[config.mk]
export PLATFORM = asap7
export DESIGN_NAME = fpga
export DESIGN_NICKNAME = d
export VERILOG_FILES = /design/src/rtl/fpga_pkg.sv /design/src/rtl/spi_conf_rx.sv /design/src/rtl/fpga.sv
export SDC_FILE = /design/constraint.sdc
export NUM_CORES = 1
export LEC_CHECK = 0
export ABC_AREA = 1
export BUFFER_PORTS_ARGS = -buffer_cell BUFx2_ASAP7_75t_R
export CORE_ASPECT_RATIO = 1.25
export CORE_MARGIN = 1
export CORE_UTILIZATION = 33
export CORNER = TC
export DETAILED_ROUTE_END_ITERATION = 10
export PLACE_DENSITY = 0.56
export SETUP_SLACK_MARGIN = 30.0
export SYNTH_ARGS = -nofsm -noshare
export SYNTH_HDL_FRONTEND = slang
export SYNTH_HIERARCHICAL = 1
export SYNTH_MINIMUM_KEEP_SIZE = 0
export SYNTH_SLANG_ARGS = --single-unit
[constraint.sdc]
# times in ps, capacitances in fF
create_clock -name pck0 -period 340 [get_ports pck0]
set_input_delay 17 -clock pck0 [delete_from_list [all_inputs] [get_ports pck0]]
set_output_delay 17 -clock pck0 [all_outputs]
set_load 5 [all_outputs]
[src/rtl/fpga_pkg.sv]
// rtl/fpga_pkg.sv - shared constants and types for the RFID front-end block
// Holds the configuration word bit positions, carrier divider values,
// SSP timing constants and the SSP engine state type.
package fpga_pkg;

  localparam int CONF_LO_FREQ = 7;
  localparam int CONF_CARRIER = 6;
  localparam int CONF_SEL125  = 5;

  // Carrier half-period minus one, in pck0 cycles (24 MHz / 192 and / 178).
  localparam logic [7:0] DIV_125 = 8'd95;
  localparam logic [7:0] DIV_134 = 8'd88;

  // ssp_clk half-period in pck0 cycles; one bit lasts twice this.
  localparam int          SSP_HALF     = 4;
  localparam logic [2:0]  SSP_HALF_W   = 3'(SSP_HALF);
  localparam logic [2:0]  SSP_SUB_LAST = 3'(2 * SSP_HALF - 1);

  typedef enum logic {
    SSP_IDLE = 1'b0,
    SSP_SEND = 1'b1
  } ssp_state_t;

endpackage

[src/rtl/spi_conf_rx.sv]
// rtl/spi_conf_rx.sv - SPI-style configuration receiver
// Ports:
//   clk, rst        : pck0 and synchronous active-high reset
//   spck, mosi, ncs : asynchronous SPI link from the MCU (MSB first)
//   conf_word       : last 8 bits shifted in before ncs rose
//   conf_load       : high on the cycle conf_word is being updated
module spi_conf_rx (
  input  logic       clk,
  input  logic       rst,
  input  logic       spck,
  input  logic       mosi,
  input  logic       ncs,
  output logic [7:0] conf_word,
  output logic       conf_load
);

  logic [1:0] spck_sync;
  logic [1:0] mosi_sync;
  logic [1:0] ncs_sync;
  logic       spck_prev;
  logic       ncs_prev;
  logic [7:0] shift_reg;
  logic       spck_rise;

  // mosi and spck go through equal-depth synchronizers, so the synced data
  // bit is aligned with the synced clock edge that samples it.
  assign spck_rise = spck_sync[1] & ~spck_prev & ~ncs_sync[1];
  assign conf_load = ncs_sync[1] & ~ncs_prev;

  always_ff @(posedge clk) begin
    if (rst) begin
      spck_sync <= 2'b00;
      mosi_sync <= 2'b00;
      // ncs idles high; resetting its history high avoids a false load on release.
      ncs_sync  <= 2'b11;
      spck_prev <= 1'b0;
      ncs_prev  <= 1'b1;
      shift_reg <= 8'h00;
      conf_word <= 8'h00;
    end else begin
      spck_sync <= {spck_sync[0], spck};
      mosi_sync <= {mosi_sync[0], mosi};
      ncs_sync  <= {ncs_sync[0], ncs};
      spck_prev <= spck_sync[1];
      ncs_prev  <= ncs_sync[1];
      if (spck_rise) begin
        shift_reg <= {shift_reg[6:0], mosi_sync[1]};
      end
      if (conf_load) begin
        conf_word <= shift_reg;
      end
    end
  end

endmodule

[src/rtl/fpga.sv]
// rtl/fpga.sv - RFID front-end top: config receiver, LF carrier, ADC capture, SSP sender
// Ports:
//   pck0, rst                  : 24 MHz clock, synchronous active-high reset
//   spck, mosi, ncs, miso      : configuration link from the MCU (miso tied 0)
//   ck_1356meg, ck_1356megb    : 13.56 MHz clocks (only the inverted one gates pwr_hi)
//   pwr_lo, pwr_hi, pwr_oe1..4 : antenna drive and driver enables
//   adc_d, adc_clk, adc_noe    : ADC sample, conversion clock, output enable
//   ssp_frame, ssp_din, ssp_clk, ssp_dout : synchronous serial link to the MCU
module fpga
  import fpga_pkg::*;
(
  input  logic       pck0,
  input  logic       rst,
  input  logic       spck,
  input  logic       mosi,
  input  logic       ncs,
  output logic       miso,
  input  logic       ck_1356meg,
  input  logic       ck_1356megb,
  output logic       pwr_lo,
  output logic       pwr_hi,
  output logic       pwr_oe1,
  output logic       pwr_oe2,
  output logic       pwr_oe3,
  output logic       pwr_oe4,
  input  logic [7:0] adc_d,
  output logic       adc_clk,
  output logic       adc_noe,
  output logic       ssp_frame,
  output logic       ssp_din,
  input  logic       ssp_dout,
  output logic       ssp_clk
);

  logic [7:0] conf_word;
  logic       conf_load;
  logic       lo_freq;
  logic       carrier_on;
  logic       sel125;

  spi_conf_rx u_spi (
    .clk       (pck0),
    .rst       (rst),
    .spck      (spck),
    .mosi      (mosi),
    .ncs       (ncs),
    .conf_word (conf_word),
    .conf_load (conf_load)
  );

  assign lo_freq    = conf_word[CONF_LO_FREQ];
  assign carrier_on = conf_word[CONF_CARRIER];
  assign sel125     = conf_word[CONF_SEL125];

  logic unused_inputs;
  assign unused_inputs = ^{ck_1356meg, ssp_dout, conf_word[4:0]};

  // Carrier generator
  logic [7:0] div;
  logic [7:0] cnt;
  logic       phase;
  logic       at_div;
  logic       capture;

  assign div     = sel125 ? DIV_125 : DIV_134;
  assign at_div  = (cnt == div);
  // The edge where phase is about to drop 1->0 is the sample point.
  assign capture = lo_freq & phase & at_div & ~conf_load;

  always_ff @(posedge pck0) begin
    if (rst || conf_load || !lo_freq) begin
      cnt   <= 8'd0;
      phase <= 1'b0;
    end else if (at_div) begin
      cnt   <= 8'd0;
      phase <= ~phase;
    end else begin
      cnt   <= cnt + 8'd1;
    end
  end

  // SSP engine
  ssp_state_t state, state_next;
  logic [2:0] bit_idx, bit_next;
  logic [2:0] sub_cnt, sub_next;
  logic [7:0] ssp_sh;

  always_comb begin
    state_next = state;
    bit_next   = bit_idx;
    sub_next   = sub_cnt;
    if (conf_load) begin
      state_next = SSP_IDLE;
      bit_next   = 3'd0;
      sub_next   = 3'd0;
    end else if (capture) begin
      // A capture mid-frame simply restarts the frame.
      state_next = SSP_SEND;
      bit_next   = 3'd7;
      sub_next   = 3'd0;
    end else if (state == SSP_SEND) begin
      if (sub_cnt == SSP_SUB_LAST) begin
        sub_next = 3'd0;
        if (bit_idx == 3'd0) begin
          state_next = SSP_IDLE;
        end else begin
          bit_next = bit_idx - 3'd1;
        end
      end else begin
        sub_next = sub_cnt + 3'd1;
      end
    end
  end

  always_ff @(posedge pck0) begin
    if (rst) begin
      state   <= SSP_IDLE;
      bit_idx <= 3'd0;
      sub_cnt <= 3'd0;
      ssp_sh  <= 8'h00;
    end else begin
      state   <= state_next;
      bit_idx <= bit_next;
      sub_cnt <= sub_next;
      if (capture) begin
        ssp_sh <= adc_d;
      end
    end
  end

  // Registered outputs, one cycle behind the state they decode.
  always_ff @(posedge pck0) begin
    if (rst) begin
      pwr_lo    <= 1'b0;
      adc_clk   <= 1'b0;
      adc_noe   <= 1'b1;
      ssp_clk   <= 1'b0;
      ssp_din   <= 1'b0;
      ssp_frame <= 1'b0;
    end else begin
      pwr_lo    <= phase & carrier_on & lo_freq;
      adc_clk   <= lo_freq & phase;
      adc_noe   <= 1'b0;
      ssp_clk   <= (state == SSP_SEND) & (sub_cnt >= SSP_HALF_W);
      ssp_din   <= (state == SSP_SEND) & ssp_sh[bit_idx];
      ssp_frame <= (state == SSP_SEND) & (bit_idx == 3'd7);
    end
  end

  assign pwr_hi  = ck_1356megb & carrier_on & ~lo_freq;
  assign pwr_oe1 = 1'b0;
  assign pwr_oe2 = 1'b0;
  assign pwr_oe3 = 1'b0;
  assign pwr_oe4 = 1'b0;
  assign miso    = 1'b0;

endmodule

[asap7_excerpts/config.mk]
# Some lines of asap7/config.mk
# A value set with ?= is a default, which the design's own settings replace.
export DONT_USE_CELLS          = *x1p*_ASAP7* *xp*_ASAP7*
export DONT_USE_CELLS          += SDF* ICG*
export IO_PLACER_H             ?= M4
export IO_PLACER_V             ?= M5
export MIN_ROUTING_LAYER       ?= M2
export MIN_CLK_ROUTING_LAYER   ?= M4
export MAX_ROUTING_LAYER       ?= M7
[asap7_excerpts/tech.lef]
# Some lines of asap7/lef/asap7_tech_1x_201209.lef
LAYER M2
  TYPE ROUTING ;
  DIRECTION HORIZONTAL ;
  WIDTH 0.018 ;
  PITCH 0.045 0.036 ;
END M2
LAYER M3
  TYPE ROUTING ;
  DIRECTION VERTICAL ;
  PITCH 0.036 ;
  WIDTH 0.018 ;
END M3
LAYER M4
  TYPE ROUTING ;
  DIRECTION HORIZONTAL ;
  PITCH 0.048 ;
  WIDTH 0.024 ;
END M4
LAYER M5
  TYPE ROUTING ;
  DIRECTION VERTICAL ;
  PITCH 0.048 ;
  WIDTH 0.024 ;
END M5
LAYER M6
  TYPE ROUTING ;
  DIRECTION HORIZONTAL ;
  PITCH 0.064 ;
  WIDTH 0.032 ;
END M6
LAYER M7
  TYPE ROUTING ;
  DIRECTION VERTICAL ;
  PITCH 0.064 ;
  WIDTH 0.032 ;
  TYPE ROUTING ;
  DIRECTION VERTICAL ;
END M7
# Some lines of asap7/lef/asap7sc7p5t_28_R_1x_220121a.lef
SITE asap7sc7p5t
  CLASS CORE ;
  SIZE 0.054 BY 0.270 ;
END asap7sc7p5t
[asap7_excerpts/setRC.tcl]
# Some lines of asap7/setRC.tcl
# Resistance in kohm and capacitance in fF, per um of wire. Final timing uses extracted values instead.
set_layer_rc -layer M2 -resistance 4.62311E-02 -capacitance 1.84542E-01
set_layer_rc -layer M3 -resistance 3.63251E-02 -capacitance 1.53955E-01
set_layer_rc -layer M4 -resistance 2.03083E-02 -capacitance 1.89434E-01
set_layer_rc -layer M5 -resistance 1.93005E-02 -capacitance 1.71593E-01
set_layer_rc -layer M6 -resistance 1.18619E-02 -capacitance 1.76146E-01
set_layer_rc -layer M7 -resistance 1.25311E-02 -capacitance 1.47030E-01
set_wire_rc -signal -resistance 3.23151E-02 -capacitance 1.73323E-01
set_wire_rc -clock -resistance 5.13971E-02 -capacitance 1.44549E-01
[asap7_excerpts/cells.lib]
/* Parts of the Liberty data used for synthesis and timing (excerpt, values as in the source).
   Cells: for some kinds of gate, the type with the most instances after synthesis (run 1). Some
   cells of the worst setup path after layout (run 1) are included. Delay tables are given for some
   arcs of that path, cut to the rows and columns near its slews and loads. All files have the units
   and conditions of the first. Everything else is left out. */
/* asap7/lib/NLDM/asap7sc7p5t_AO_RVT_TT_nldm_211120.lib.gz */
library (asap7sc7p5t_AO_RVT_TT_nldm_211120) {
  delay_model : table_lookup;
  capacitive_load_unit (1,ff);
  leakage_power_unit : "1pW";
  time_unit : "1ps";
  voltage_unit : "1V";
  nom_temperature : 25;
  nom_voltage : 0.7;
  operating_conditions (PVT_0P7V_25C) {
    process : 1;
    temperature : 25;
    voltage : 0.7;
  }
  lu_table_template (delay_template_7x7_x1) {
    variable_1 : input_net_transition;
    variable_2 : total_output_net_capacitance;
  }
  cell (AOI21x1_ASAP7_75t_R) {
    area : 0.11664;
    leakage_power () {
      value : 126.959;
    }
    pin (Y) {
      direction : output;
      function : "(!A1 * !B) + (!A2 * !B)";
      max_capacitance : 23.04;
      timing () {
        related_pin : "A2";
        timing_sense : negative_unate;
        timing_type : combinational;
        cell_rise (delay_template_7x7_x1) {
          index_1 ("20, 40");
          index_2 ("0.36, 0.72, 1.44");
          values ( \
            "12.4691, 14.1163, 17.1697", \
            "15.6743, 17.6764, 21.3561" \
          );
        }
      }
    }
    pin (A1) {
      direction : input;
      capacitance : 1.11252;
    }
    pin (A2) {
      direction : input;
      capacitance : 0.963289;
    }
    pin (B) {
      direction : input;
      capacitance : 1.13437;
    }
  }
}
/* asap7/lib/NLDM/asap7sc7p5t_INVBUF_RVT_TT_nldm_220122.lib.gz */
library (asap7sc7p5t_INVBUF_RVT_TT_nldm_211120) {
  lu_table_template (delay_template_7x7_x1) {
    variable_1 : input_net_transition;
    variable_2 : total_output_net_capacitance;
  }
  cell (BUFx3_ASAP7_75t_R) {
    area : 0.08748;
    pin (Y) {
      direction : output;
      function : "A";
      max_capacitance : 92.16;
      timing () {
        related_pin : "A";
        timing_sense : positive_unate;
        timing_type : combinational;
        cell_rise (delay_template_7x7_x1) {
          index_1 ("40, 80");
          index_2 ("5.76, 11.52");
          values ( \
            "32.3295, 40.228", \
            "39.5581, 47.4627" \
          );
        }
      }
    }
    pin (A) {
      direction : input;
      capacitance : 0.62959;
    }
  }
  cell (INVx1_ASAP7_75t_R) {
    area : 0.04374;
    leakage_power () {
      value : 51.1588;
    }
    pin (Y) {
      direction : output;
      function : "!A";
      max_capacitance : 46.08;
    }
    pin (A) {
      direction : input;
      capacitance : 0.619928;
    }
  }
  cell (INVx2_ASAP7_75t_R) {
    area : 0.05832;
    pin (Y) {
      direction : output;
      function : "!A";
      max_capacitance : 92.16;
      timing () {
        related_pin : "A";
        timing_sense : negative_unate;
        timing_type : combinational;
        cell_fall (delay_template_7x7_x1) {
          index_1 ("20, 40, 80");
          index_2 ("1.44, 2.88");
          values ( \
            "9.59509, 12.9774", \
            "12.5998, 17.2747", \
            "16.4394, 22.9061" \
          );
        }
      }
    }
    pin (A) {
      direction : input;
      capacitance : 1.19281;
    }
  }
}
/* asap7/lib/NLDM/asap7sc7p5t_SEQ_RVT_TT_nldm_220123.lib */
library (asap7sc7p5t_SEQ_RVT_TT_nldm_220123) {
  lu_table_template (delay_template_7x7) {
    variable_1 : input_net_transition;
    variable_2 : total_output_net_capacitance;
  }
  cell (DFFHQNx1_ASAP7_75t_R) {
    area : 0.2916;
    leakage_power () {
      value : 229.737;
    }
    pin (QN) {
      direction : output;
      function : "IQN";
      max_capacitance : 46.08;
      timing () {
        related_pin : "CLK";
        timing_sense : non_unate;
        timing_type : rising_edge;
        cell_rise (delay_template_7x7) {
          index_1 ("10, 20, 40, 80");
          index_2 ("2.88, 5.76, 11.52");
          values ( \
            "61.4278, 74.7336, 98.3684", \
            "64.6866, 77.9935, 101.628", \
            "70.0953, 83.3979, 107.046", \
            "77.5282, 90.8352, 114.478" \
          );
        }
      }
    }
    pin (CLK) {
      direction : input;
      capacitance : 0.474736;
    }
    pin (D) {
      direction : input;
      capacitance : 0.558822;
    }
    ff (IQN,IQNN) {
      clocked_on : "CLK";
      next_state : "!D";
    }
  }
}
/* asap7/lib/NLDM/asap7sc7p5t_SIMPLE_RVT_TT_nldm_211120.lib.gz */
library (asap7sc7p5t_SIMPLE_RVT_TT_nldm_211120) {
  lu_table_template (delay_template_7x7_x1) {
    variable_1 : input_net_transition;
    variable_2 : total_output_net_capacitance;
  }
  cell (AND3x1_ASAP7_75t_R) {
    area : 0.08748;
    pin (Y) {
      direction : output;
      function : "(A * B * C)";
      max_capacitance : 46.08;
      timing () {
        related_pin : "B";
        timing_sense : positive_unate;
        timing_type : combinational;
        cell_rise (delay_template_7x7_x1) {
          index_1 ("10, 20, 40");
          index_2 ("2.88, 5.76");
          values ( \
            "34.2918, 46.1185", \
            "36.5231, 48.3377", \
            "40.6426, 52.5282" \
          );
        }
      }
    }
    pin (A) {
      direction : input;
      capacitance : 0.589755;
    }
    pin (B) {
      direction : input;
      capacitance : 0.553015;
    }
    pin (C) {
      direction : input;
      capacitance : 0.55229;
    }
  }
  cell (NAND2x1_ASAP7_75t_R) {
    area : 0.08748;
    leakage_power () {
      value : 91.2355;
    }
    pin (Y) {
      direction : output;
      function : "(!A) + (!B)";
      max_capacitance : 46.08;
    }
    pin (A) {
      direction : input;
      capacitance : 0.990183;
    }
    pin (B) {
      direction : input;
      capacitance : 0.990331;
    }
  }
  cell (NAND2x2_ASAP7_75t_R) {
    area : 0.1458;
    pin (Y) {
      direction : output;
      function : "(!A) + (!B)";
      max_capacitance : 92.16;
      timing () {
        related_pin : "B";
        timing_sense : negative_unate;
        timing_type : combinational;
        cell_rise (delay_template_7x7_x1) {
          index_1 ("5, 10, 20");
          index_2 ("2.88, 5.76, 11.52");
          values ( \
            "11.6375, 17.5814, 29.141", \
            "13.3457, 19.2224, 30.8196", \
            "16.9193, 22.8014, 34.3481" \
          );
        }
      }
    }
    pin (A) {
      direction : input;
      capacitance : 1.92205;
    }
    pin (B) {
      direction : input;
      capacitance : 2.03952;
    }
  }
  cell (NOR2x1_ASAP7_75t_R) {
    area : 0.08748;
    leakage_power () {
      value : 82.0628;
    }
    pin (Y) {
      direction : output;
      function : "(!A * !B)";
      max_capacitance : 46.08;
    }
    pin (A) {
      direction : input;
      capacitance : 1.00136;
    }
    pin (B) {
      direction : input;
      capacitance : 1.01718;
    }
  }
}
Use of the excerpt's cells after synthesis (run 1)
{"cell": "DFFHQNx1", "n": 54, "area_um2": 15.746}
{"cell": "INVx1", "n": 54, "area_um2": 2.362}
{"cell": "NOR2x1", "n": 36, "area_um2": 3.149}
{"cell": "AOI21x1", "n": 25, "area_um2": 2.916}
{"cell": "NAND2x1", "n": 21, "area_um2": 1.837}
{"cell": "AND3x1", "n": 10, "area_um2": 0.875}
{"cell": "NAND2x2", "n": 6, "area_um2": 0.875}
{"cell": "BUFx3", "n": 2, "area_um2": 0.175}
{"cell": "INVx2", "n": 2, "area_um2": 0.117}
{"cell": "types not in the excerpt (18)", "n": 76, "area_um2": 8.646}
{"cell": "all cells", "n": 286, "area_um2": 36.698}

Slew, load and delay along the final worst setup path (run 1)
With extracted wires. A load is pins plus wire; the timer also models wire resistance, so a delay can differ from the table's value at that load.
{"block": "layout_launch", "path_kind": "register to register", "launch_clock_arrival_ps": 57.6}
{"cell": "DFFHQNx1", "pins": "CLK->QN", "edges": "rise->rise", "wire_delay_in_ps": 0.0, "input_transition_ps": 28.1, "load_cap_fF": 4.41, "arc_delay_ps": 73.8}
{"cell": "INVx2", "pins": "A->Y", "edges": "rise->fall", "wire_delay_in_ps": 0.3, "input_transition_ps": 51.6, "load_cap_fF": 2.06, "arc_delay_ps": 15.9}
{"cell": "NAND2x2", "pins": "B->Y", "edges": "fall->rise", "wire_delay_in_ps": 0.1, "input_transition_ps": 18.3, "load_cap_fF": 5.85, "arc_delay_ps": 22.1}
{"cell": "INVx1", "pins": "A->Y", "edges": "rise->fall", "wire_delay_in_ps": 0.8, "input_transition_ps": 35.7, "load_cap_fF": 1.75, "arc_delay_ps": 18.2}
{"cell": "INVx1", "pins": "A->Y", "edges": "fall->rise", "wire_delay_in_ps": 0.1, "input_transition_ps": 20.6, "load_cap_fF": 0.58, "arc_delay_ps": 11.0}
{"cell": "AND3x1", "pins": "B->Y", "edges": "rise->rise", "wire_delay_in_ps": 0.0, "input_transition_ps": 11.5, "load_cap_fF": 4.02, "arc_delay_ps": 39.1}
{"cell": "BUFx3", "pins": "A->Y", "edges": "rise->rise", "wire_delay_in_ps": 0.3, "input_transition_ps": 42.0, "load_cap_fF": 11.08, "arc_delay_ps": 39.2}
{"cell": "NAND3x1", "pins": "C->Y", "edges": "rise->fall", "wire_delay_in_ps": 2.0, "input_transition_ps": 39.2, "load_cap_fF": 1.25, "arc_delay_ps": 16.0}
{"cell": "AOI21x1", "pins": "A2->Y", "edges": "fall->rise", "wire_delay_in_ps": 0.1, "input_transition_ps": 26.0, "load_cap_fF": 0.61, "arc_delay_ps": 14.6}
{"block": "layout_path_end", "t_arrival_ps": 311.2, "required_ps": 384.9, "slack_ps": 73.6}

==> results, run 1 <==
- The largest voltage drop on the vdd net is approximately 2300 uV.
- Clock tree synthesis found a total of 49 sinks.
- The routed design uses 19 um of M4 wire.
- Clock latency on the worst-skew pair, taken at its later pin, is between 50 and 60 ps.
- The hold path startpoint is adc_d[5].
- The number of buffers and inverters on the critical path is 4.
- The worst path meets setup with about 74 ps of slack.
- Of the total power, the clock network draws 0.347.
- The first routing iteration left 41 violations.
- The number of diodes added for antenna fixing is 0.
- The transition time at the pin with the least slew margin is just under 90 ps.
- The number of failing setup endpoints in the final timing report is 0.
- The count of nets left with antenna violations once routing finished came out at 0.
- The kind of cell adding the most delay to the critical path is buffers and inverters.
- The number of gates resized after CTS is 0.
- The deepest level of the CTS H-tree is 2.
- The worst pin sits at a relative slew slack of 0.725.
- The global routing usage summed across all routing layers is 0.0397.
- The number of inserted filler cells in the final layout is 507.
- The static leakage power is 0.0333 uW.
- The worst setup path is launched from a register.
- The min-delay analysis places its worst path in the category primary input to register.
- The worst path needs about 270 ps of the cycle, external delays included.
- Counting every instance in the synthesized netlist gives between 200 and 300.
- After routing, the total negative slack on setup checks comes to 0 ps.
- The count of synthesis-stage warnings from yosys is 33.
- Of the total power, combinational logic draws 0.067.
- The number of global-route vias before repair is a little under 2000.
- The reported net switching power is approximately 68 uW.
- The core region is 99.2 sq um.
- The placed standard-cell area is about 37 sq um.
- For this run, the share of the core covered by cells in the final layout is 0.399.
- The M3 wire length is 223 um.
- The category of the critical setup timing path is register to register.
- The average footprint of a synthesized cell is roughly 0.13 sq um.
- Summing over every cut layer, the via total after detailed routing is 1935.
- Setup repair after global routing left no endpoint under its margin.
- In the final layout, the share of cells above drive strength 1 is 0.261.
- Of the total power, the share spent switching nets is 0.232.
- The share of total power dissipated in sequential elements is 0.586.
- The first global-routing pass estimated ~800 um of wire.
- 28 I/O pins were placed.
- Measured along the x axis, the die boundary spans 11.0 um.
- The routed length per instance is between 1 and 1.5 um.
- At the placement stage, the worst setup path has a slack of 74.4 ps.
- The wire length on M2 is ~180 um.
- The design internal power is between 200 and 250 uW.
- The number of buffers added by the clock tree synthesis step is 5.
- Dividing total power by cell area gives a power density of between 7000 and 8000 mW/mm^2.
- Compared with the post-synthesis result, the final layout area differs by 17.6%.
- Dividing the final minimum period by the clock period gives 0.783.
- The design area is slightly below 40 sq um.
- The critical path data arrival time is roughly 310 ps.
- Entering global routing, the biggest net connects 17 pins.
- The required time of the worst setup path is between 300 and 400 ps.
- The total global routing overflow is 0.
- After detailed routing, the number of vias per cell comes to 4.97.
- For this run, the detailed router's first-pass iteration total came to 2.
- After legalization and detailed placement, the total HPWL measured between 300 and 400 um.
- TritonCTS built the clock tree.
- The clock arrives with between 4 and 5 ps of skew.
- At the end of routability-driven placement, the weighted congestion stood at a little under 0.5.
- The most numerous cell type found on the critical path is INVx1_ASAP7_75t_R.
- The die covers roughly 150 sq um.
- The flow ran to the end, and the final reports show no timing, DRC or antenna violations.
- The largest incremental delay on the critical path is ~74 ps.
- CTS placed an instance of BUFx4_ASAP7_75t_R at the clock tree root.
- The number of buffers between clock root and the deepest sink is 2.
- After detailed routing, the number of remaining DRC violations is 0.
- The tool flagged a number of max-cap violations equal to 0.
- After clock tree synthesis, the clock-pin slew on the worst setup and hold paths is around 29 ps.
- Among all stages on the critical path, the largest delay is contributed by DFFHQNx1_ASAP7_75t_R.
- STA classifies the critical path endpoint as a register.
- The number of placement rows is just over 40.
- In this run the vertical extent of the chip is approximately 13 um.
- Of all nets on the critical path, the largest fanout is 8.
- For this run, the post-layout net count is ~320.
- The initial utilization of the core area, before any placement, comes to 0.339.
- Walking the worst path, the cells encountered are INVx2 > NAND2x2 > INVx1 > INVx1 > AND3x1 > BUFx3 > NAND3x1 > AOI21x1.
- The launch point of the critical path is u_spi/ncs_sync[1].
- Wires add up to between 400 and 500 um.
- Port buffering added 20 buffers.
- The highest clock rate is roughly 3800 MHz.
- The hold violation total from the final report came to 0.
- The startpoint of the lowest-slack register-to-register path is u_spi/ncs_sync[1].
- The top routing layer in use is M5.
- The synthesized netlist occupies a cell area of 33.6 sq um.
- The number of max-slew violations in the final report was 0.
==> layout make-up <==
type | instances | area (sq um) | area share
multi-input cells | 149 | 16.1 | 0.408
flip-flops and latches | 49 | 14.3 | 0.361
repair buffers | 45 | 3.32 | 0.0840
well taps | 82 | 2.39 | 0.0604
inverters | 51 | 2.26 | 0.0571
clock buffers | 7 | 0.831 | 0.0210
tie cells | 5 | 0.219 | 0.00553
clock inverters | 1 | 0.102 | 0.00258
==> path summary, 6_finish.rpt <==
| path | end | slack (ps) | cells past startpoint |
|---|---|---|---|
| worst max-delay path | ssp_sh[0] | 74 | 8 |
| worst min-delay path | ssp_sh[5] | 1 | 4 |
| worst min register to register | u_spi/ncs_sync[1] | 45 | 1 |
| worst max register to register | ssp_sh[0] | 74 | 8 |
==> metrics by stage <==
stage	power [uW]	hold WS, ps	cells
2_1_floorplan	192	6.39	265
3_3_place_gp	195	40.9	359
3_5_place_dp	195	41.2	359
4_1_cts	297	0.957	389
5_1_grt	301	1.55	389
6_report	293	1.30	389
==> cell usage in the layout, fill, tap and decap left out, types with 2 or more instances in the layout <==
cell / n
NAND2x1_ASAP7_75t_R: 21
NAND2x2_ASAP7_75t_R: 6
NOR2x2_ASAP7_75t_R: 3
AO21x1_ASAP7_75t_R: 11
INVx1_ASAP7_75t_R: 49
AND2x2_ASAP7_75t_R: 7
XNOR2x2_ASAP7_75t_R: 2
INVx2_ASAP7_75t_R: 2
AND3x1_ASAP7_75t_R: 10
XOR2x2_ASAP7_75t_R: 2
TIELOx1_ASAP7_75t_R: 5
BUFx4_ASAP7_75t_R: 5
BUFx3_ASAP7_75t_R: 3
NOR2x1_ASAP7_75t_R: 27
AOI21x1_ASAP7_75t_R: 25
BUFx2_ASAP7_75t_R: 42
NAND3x1_ASAP7_75t_R: 9
DFFHQNx1_ASAP7_75t_R: 49
OAI21x1_ASAP7_75t_R: 19
==> per-layer routing <==
metal / up-vias / track usage
M1: 884 / -
M2: 998 / 0.0798
M3: 35 / 0.0854
M4: 18 / 0.0134
M5: 0 / 0.0142
M6: 0 / 0
M7: - / 0
==> timing repair <==
item | CTS | global route
hold endpoints to repair | 12 | 0
setup buffers | 0 | 0
hold buffers | 22 | 0
==> power by group through the flow <==
stage | Sequential, uW | Combinational, uW | Clock [uW]
after detailed placement | 179 | 15.6 | 0
after global placement | 179 | 15.6 | 0
after floorplan | 179 | 12.7 | 0
final | 172 | 19.6 | 102
after global routing | 172 | 20.8 | 109
after CTS | 172 | 19.8 | 105
==> worst reg2reg max path, stage by stage (launching register included) <==
cell	delay [ps]
DFFHQNx1_ASAP7_75t_R	74
INVx2_ASAP7_75t_R	16
NAND2x2_ASAP7_75t_R	22
INVx1_ASAP7_75t_R	19
INVx1_ASAP7_75t_R	11
AND3x1_ASAP7_75t_R	39
BUFx3_ASAP7_75t_R	40
NAND3x1_ASAP7_75t_R	18
AOI21x1_ASAP7_75t_R	15
(Power assumes the default switching activity.)
==> inputs of run 2 (changes only) <==
--- a/config.mk
+++ b/config.mk
@@ -12,7 +12,7 @@
 export CORE_UTILIZATION = 33
 export CORNER = TC
 export DETAILED_ROUTE_END_ITERATION = 10
-export PLACE_DENSITY = 0.56
+export PLACE_DENSITY = 0.57
 export SETUP_SLACK_MARGIN = 30.0
 export SYNTH_ARGS = -nofsm -noshare
 export SYNTH_HDL_FRONTEND = slang
==> constraint.sdc (replaced) <==
# times in ps, capacitances in fF
create_clock -name pck0 -period 240 [get_ports pck0]
set_input_delay 12 -clock pck0 [delete_from_list [all_inputs] [get_ports pck0]]
set_output_delay 12 -clock pck0 [all_outputs]
set_load 5 [all_outputs]
==> run 2 against run 1 <==
Via count rose by 6.1%. Highest routed layer unchanged. Register-to-register slack got worse by 52 ps. Sequential share of layout area decreased by 2.0 points. Global-route usage is 0.57 points higher. Clock skew is 1.1 ps lower. Utilization is 2.3 points higher.
==> results, run 2 (synthesis gave the netlist of run 1 again) <==
- The class of the tightest hold or removal check is primary input to register.
- The final net count is 338 (+5.0%).
- The number of inserted filler cells in the final layout is 530 (+4.5%).
- The combined buffer and inverter count along the critical path is 1 (-3).
- The number of max-slew violations in the final report is 0 (unchanged).
- The number of failing setup endpoints in the final timing report is 0 (unchanged).
- In the layout the commonest cells are 49 x DFFHQNx1_ASAP7_75t_R, 45 x INVx1_ASAP7_75t_R, 44 x BUFx2_ASAP7_75t_R.
- The standard cell core area came to 99.2 sq um (unchanged).
- On the critical path, the stage with the largest delay is an instance of DFFHQNx1_ASAP7_75t_R.
- The largest driver fanout on the critical path is 8 (unchanged).
- Walking the worst path, the cells encountered are AND2x4 > AOI21x1 > NOR2x1 > NAND2x2 > BUFx6f > OAI21x1 > AOI21x1.
- The remaining max-slew budget at the tightest pin is 0.817 (+0.0918).
- The overall die area came to 147 sq um (unchanged).
- Setup repair after global routing could not meet its margin everywhere.
- The setup slack of the worst register-to-register path is 21 ps (-52 ps).
- The global-route wire length before repair is 887 um (+11%).
- The category of the critical setup timing path is register to register.
- The post-route total power is 467 uW (+59%).
- The placed standard-cell area was 37.8 sq um (+2.1%).
- The register clock-pin slew on the reported worst setup and hold paths is 29 ps (about the same).
- The number of diodes added for antenna fixing came to 0 (unchanged).
- The number of buffers added by the clock tree synthesis step is 5 (unchanged).
- The clock latency on the worst-skew pair came to 58 ps (about the same).
- The total power divided by cell area came to 11200 mW/mm^2 (+51%).
- The cell type with the highest occurrence count on the critical path is AOI21x1_ASAP7_75t_R.
- The number of buffers between clock root and the deepest sink was 2 (unchanged).
- The x dimension of the die was 11.0 um (unchanged).
- The kind of cell with the highest combined delay along the critical path is simple AND/OR/NAND/NOR gates.
- The static leakage power is 0.0381 uW (+15%).
- The required time of the worst setup path came to 285 ps (-99 ps).
- The number of top-level design ports is 28 (unchanged).
- The largest voltage drop on the vdd net was 3450 uV (+48%).
- The transition time at the pin with the least slew margin was 58.6 ps (-29.4 ps).
- The hold violation total from the final report came to 0 (unchanged).
- The final critical delay including setup and external delays came to 219 ps (-47.5 ps).
- The critical path data arrival time is 264 ps (-47 ps).
- The total wirelength of the detailed-routed design is 479 um (+9.1%).
- The worst setup path is captured at a register.
- In this run the clock root is driven by a BUFx4_ASAP7_75t_R.
- The number of placement rows came to 41 (unchanged).
- The number of global-route vias before repair came to 2154 (+9.2%).
- The total DRC errors in the routed layout was 0 (unchanged).
- The most common cell after layout, fill and taps aside is DFFHQNx1_ASAP7_75t_R.
- The total global routing overflow is 0 (unchanged).
- The remaining antenna violation count came to 0 (unchanged).
- The area growth from synthesis to layout is 24.4%.
- The sum of net half-perimeters after detailed placement is 359 um (+5.4%).
- The largest incremental delay on the critical path is 65 ps (-9 ps).
- The run finished with clean final reports.
- The total of buffers placed on input and output ports is 20 (unchanged).
- The number of iterations in the first detailed-routing pass came to 2 (unchanged).
- The share of cells above drive strength 1 is 0.313 (+0.0521).
- The part of the cycle the worst path needs came to 0.912 (+0.128).
- The design area is 41.8 sq um (+5.8%).
- The pin count of the biggest net entering global routing is 16 (-1).
- The starting DRC count in detailed routing was 37 (-9.8%).
- The total number of vias is 2053 (+6.1%).
- The number of max-cap violations is 0 (unchanged).
- The deepest level of the CTS H-tree came to 2 (unchanged).
- The clock sink count is 49 (unchanged).
- The post-route non-filler standard cell count came to 405 (+4.1%).
- The routed via count divided by cell count came to 5.07 (+1.9%).
- STA classifies the critical path startpoint as a register.
- The routed length per instance was 1.18 um (+4.8%).
- The global routing usage summed across all routing layers is 0.0453 (+0.00565).
- The highest clock rate is 4570 MHz (+22%).
- The weighted congestion at the end of routability-driven global placement was 0.514 (+4.4%).
- The worst clock skew on the final layout came to 3.89 ps (-1.08 ps).
- The utilization after layout is 0.422 (+0.0231).
- TritonCTS built the clock tree.
- The number of cells in the design after placement came to 366 (+1.9%).
- The initial core utilization came to 0.339 (unchanged).
- The overall die height is 13.3 um (unchanged).
==> run 2: cell count changes in the layout (fill, tap and decap cells not counted), sizes merged <==
cell / delta
BUF: +17
INV: -1
==> run 2: worst register-to-register path, stage delays in order (launching register included) <==
cell and delay, ps:
DFFHQNx1_ASAP7_75t_R 65, AND2x4_ASAP7_75t_R 27, AOI21x1_ASAP7_75t_R 22, NOR2x1_ASAP7_75t_R 24, NAND2x2_ASAP7_75t_R 19, BUFx6f_ASAP7_75t_R 24
OAI21x1_ASAP7_75t_R 14, AOI21x1_ASAP7_75t_R 12
==> run 2: timing repair <==
action                                  4_1_cts  5_1_grt
gates cloned                                  0        0
endpoints found under the setup margin       20       26
gates resized for setup                       5        2
hold endpoints to repair                     17        1
hold buffers                                 24        1
pin swaps                                    11        3
setup buffers                                 5        1
==> run 2: report_power, final <==
part	switching, uW	leakage (uW)	internal, uW
Combinational	17.6	0.0254	13.3
Clock	79.2	0.00193	114
Sequential	1.40	0.0108	242
==> run 2: path summary, 6_finish.rpt <==
| kind | start | to | cells past startpoint |
|---|---|---|---|
| setup reg to reg | cnt[0] | ssp_sh[2] | 7 |
| setup / recovery | cnt[0] | ssp_sh[2] | 7 |
| hold reg to reg | u_spi/ncs_sync[0] | u_spi/ncs_sync[1] | 1 |
| hold / removal | mosi | u_spi/mosi_sync[0] | 4 |
==> run 2: metal layers <==
layer / GRT usage / up-vias / wire length, um
M7: 0 / - / 0
M6: 0 / 0 / 0
M5: 0.0170 / 0 / 17
M4: 0.0158 / 17 / 27
M3: 0.0993 / 53 / 250
M2: 0.0880 / 1067 / 184
M1: - / 916 / -
==> run 2: cell type report <==
class / instances / area (sq um) / area share
sequential: 49 / 14.3 / 0.341
clock buffer: 8 / 1.36 / 0.0324
tap: 82 / 2.39 / 0.0571
multi-input combinational: 149 / 16.3 / 0.389
inverter: 51 / 2.35 / 0.0561
timing repair buffer: 61 / 4.99 / 0.119
tie: 5 / 0.219 / 0.00523
==> run 2: stage by stage <==
stage          setup TNS [ps]  worst slack (ps)  hold slack (ps)
3_3_place_gp                0              9.09             35.8
6_report                    0              21.2             2.80
4_1_cts                     0              22.4             1.21
2_1_floorplan           -29.7             -4.41             1.39
5_1_grt                     0              8.65            0.282
3_5_place_dp                0              7.69             36.2
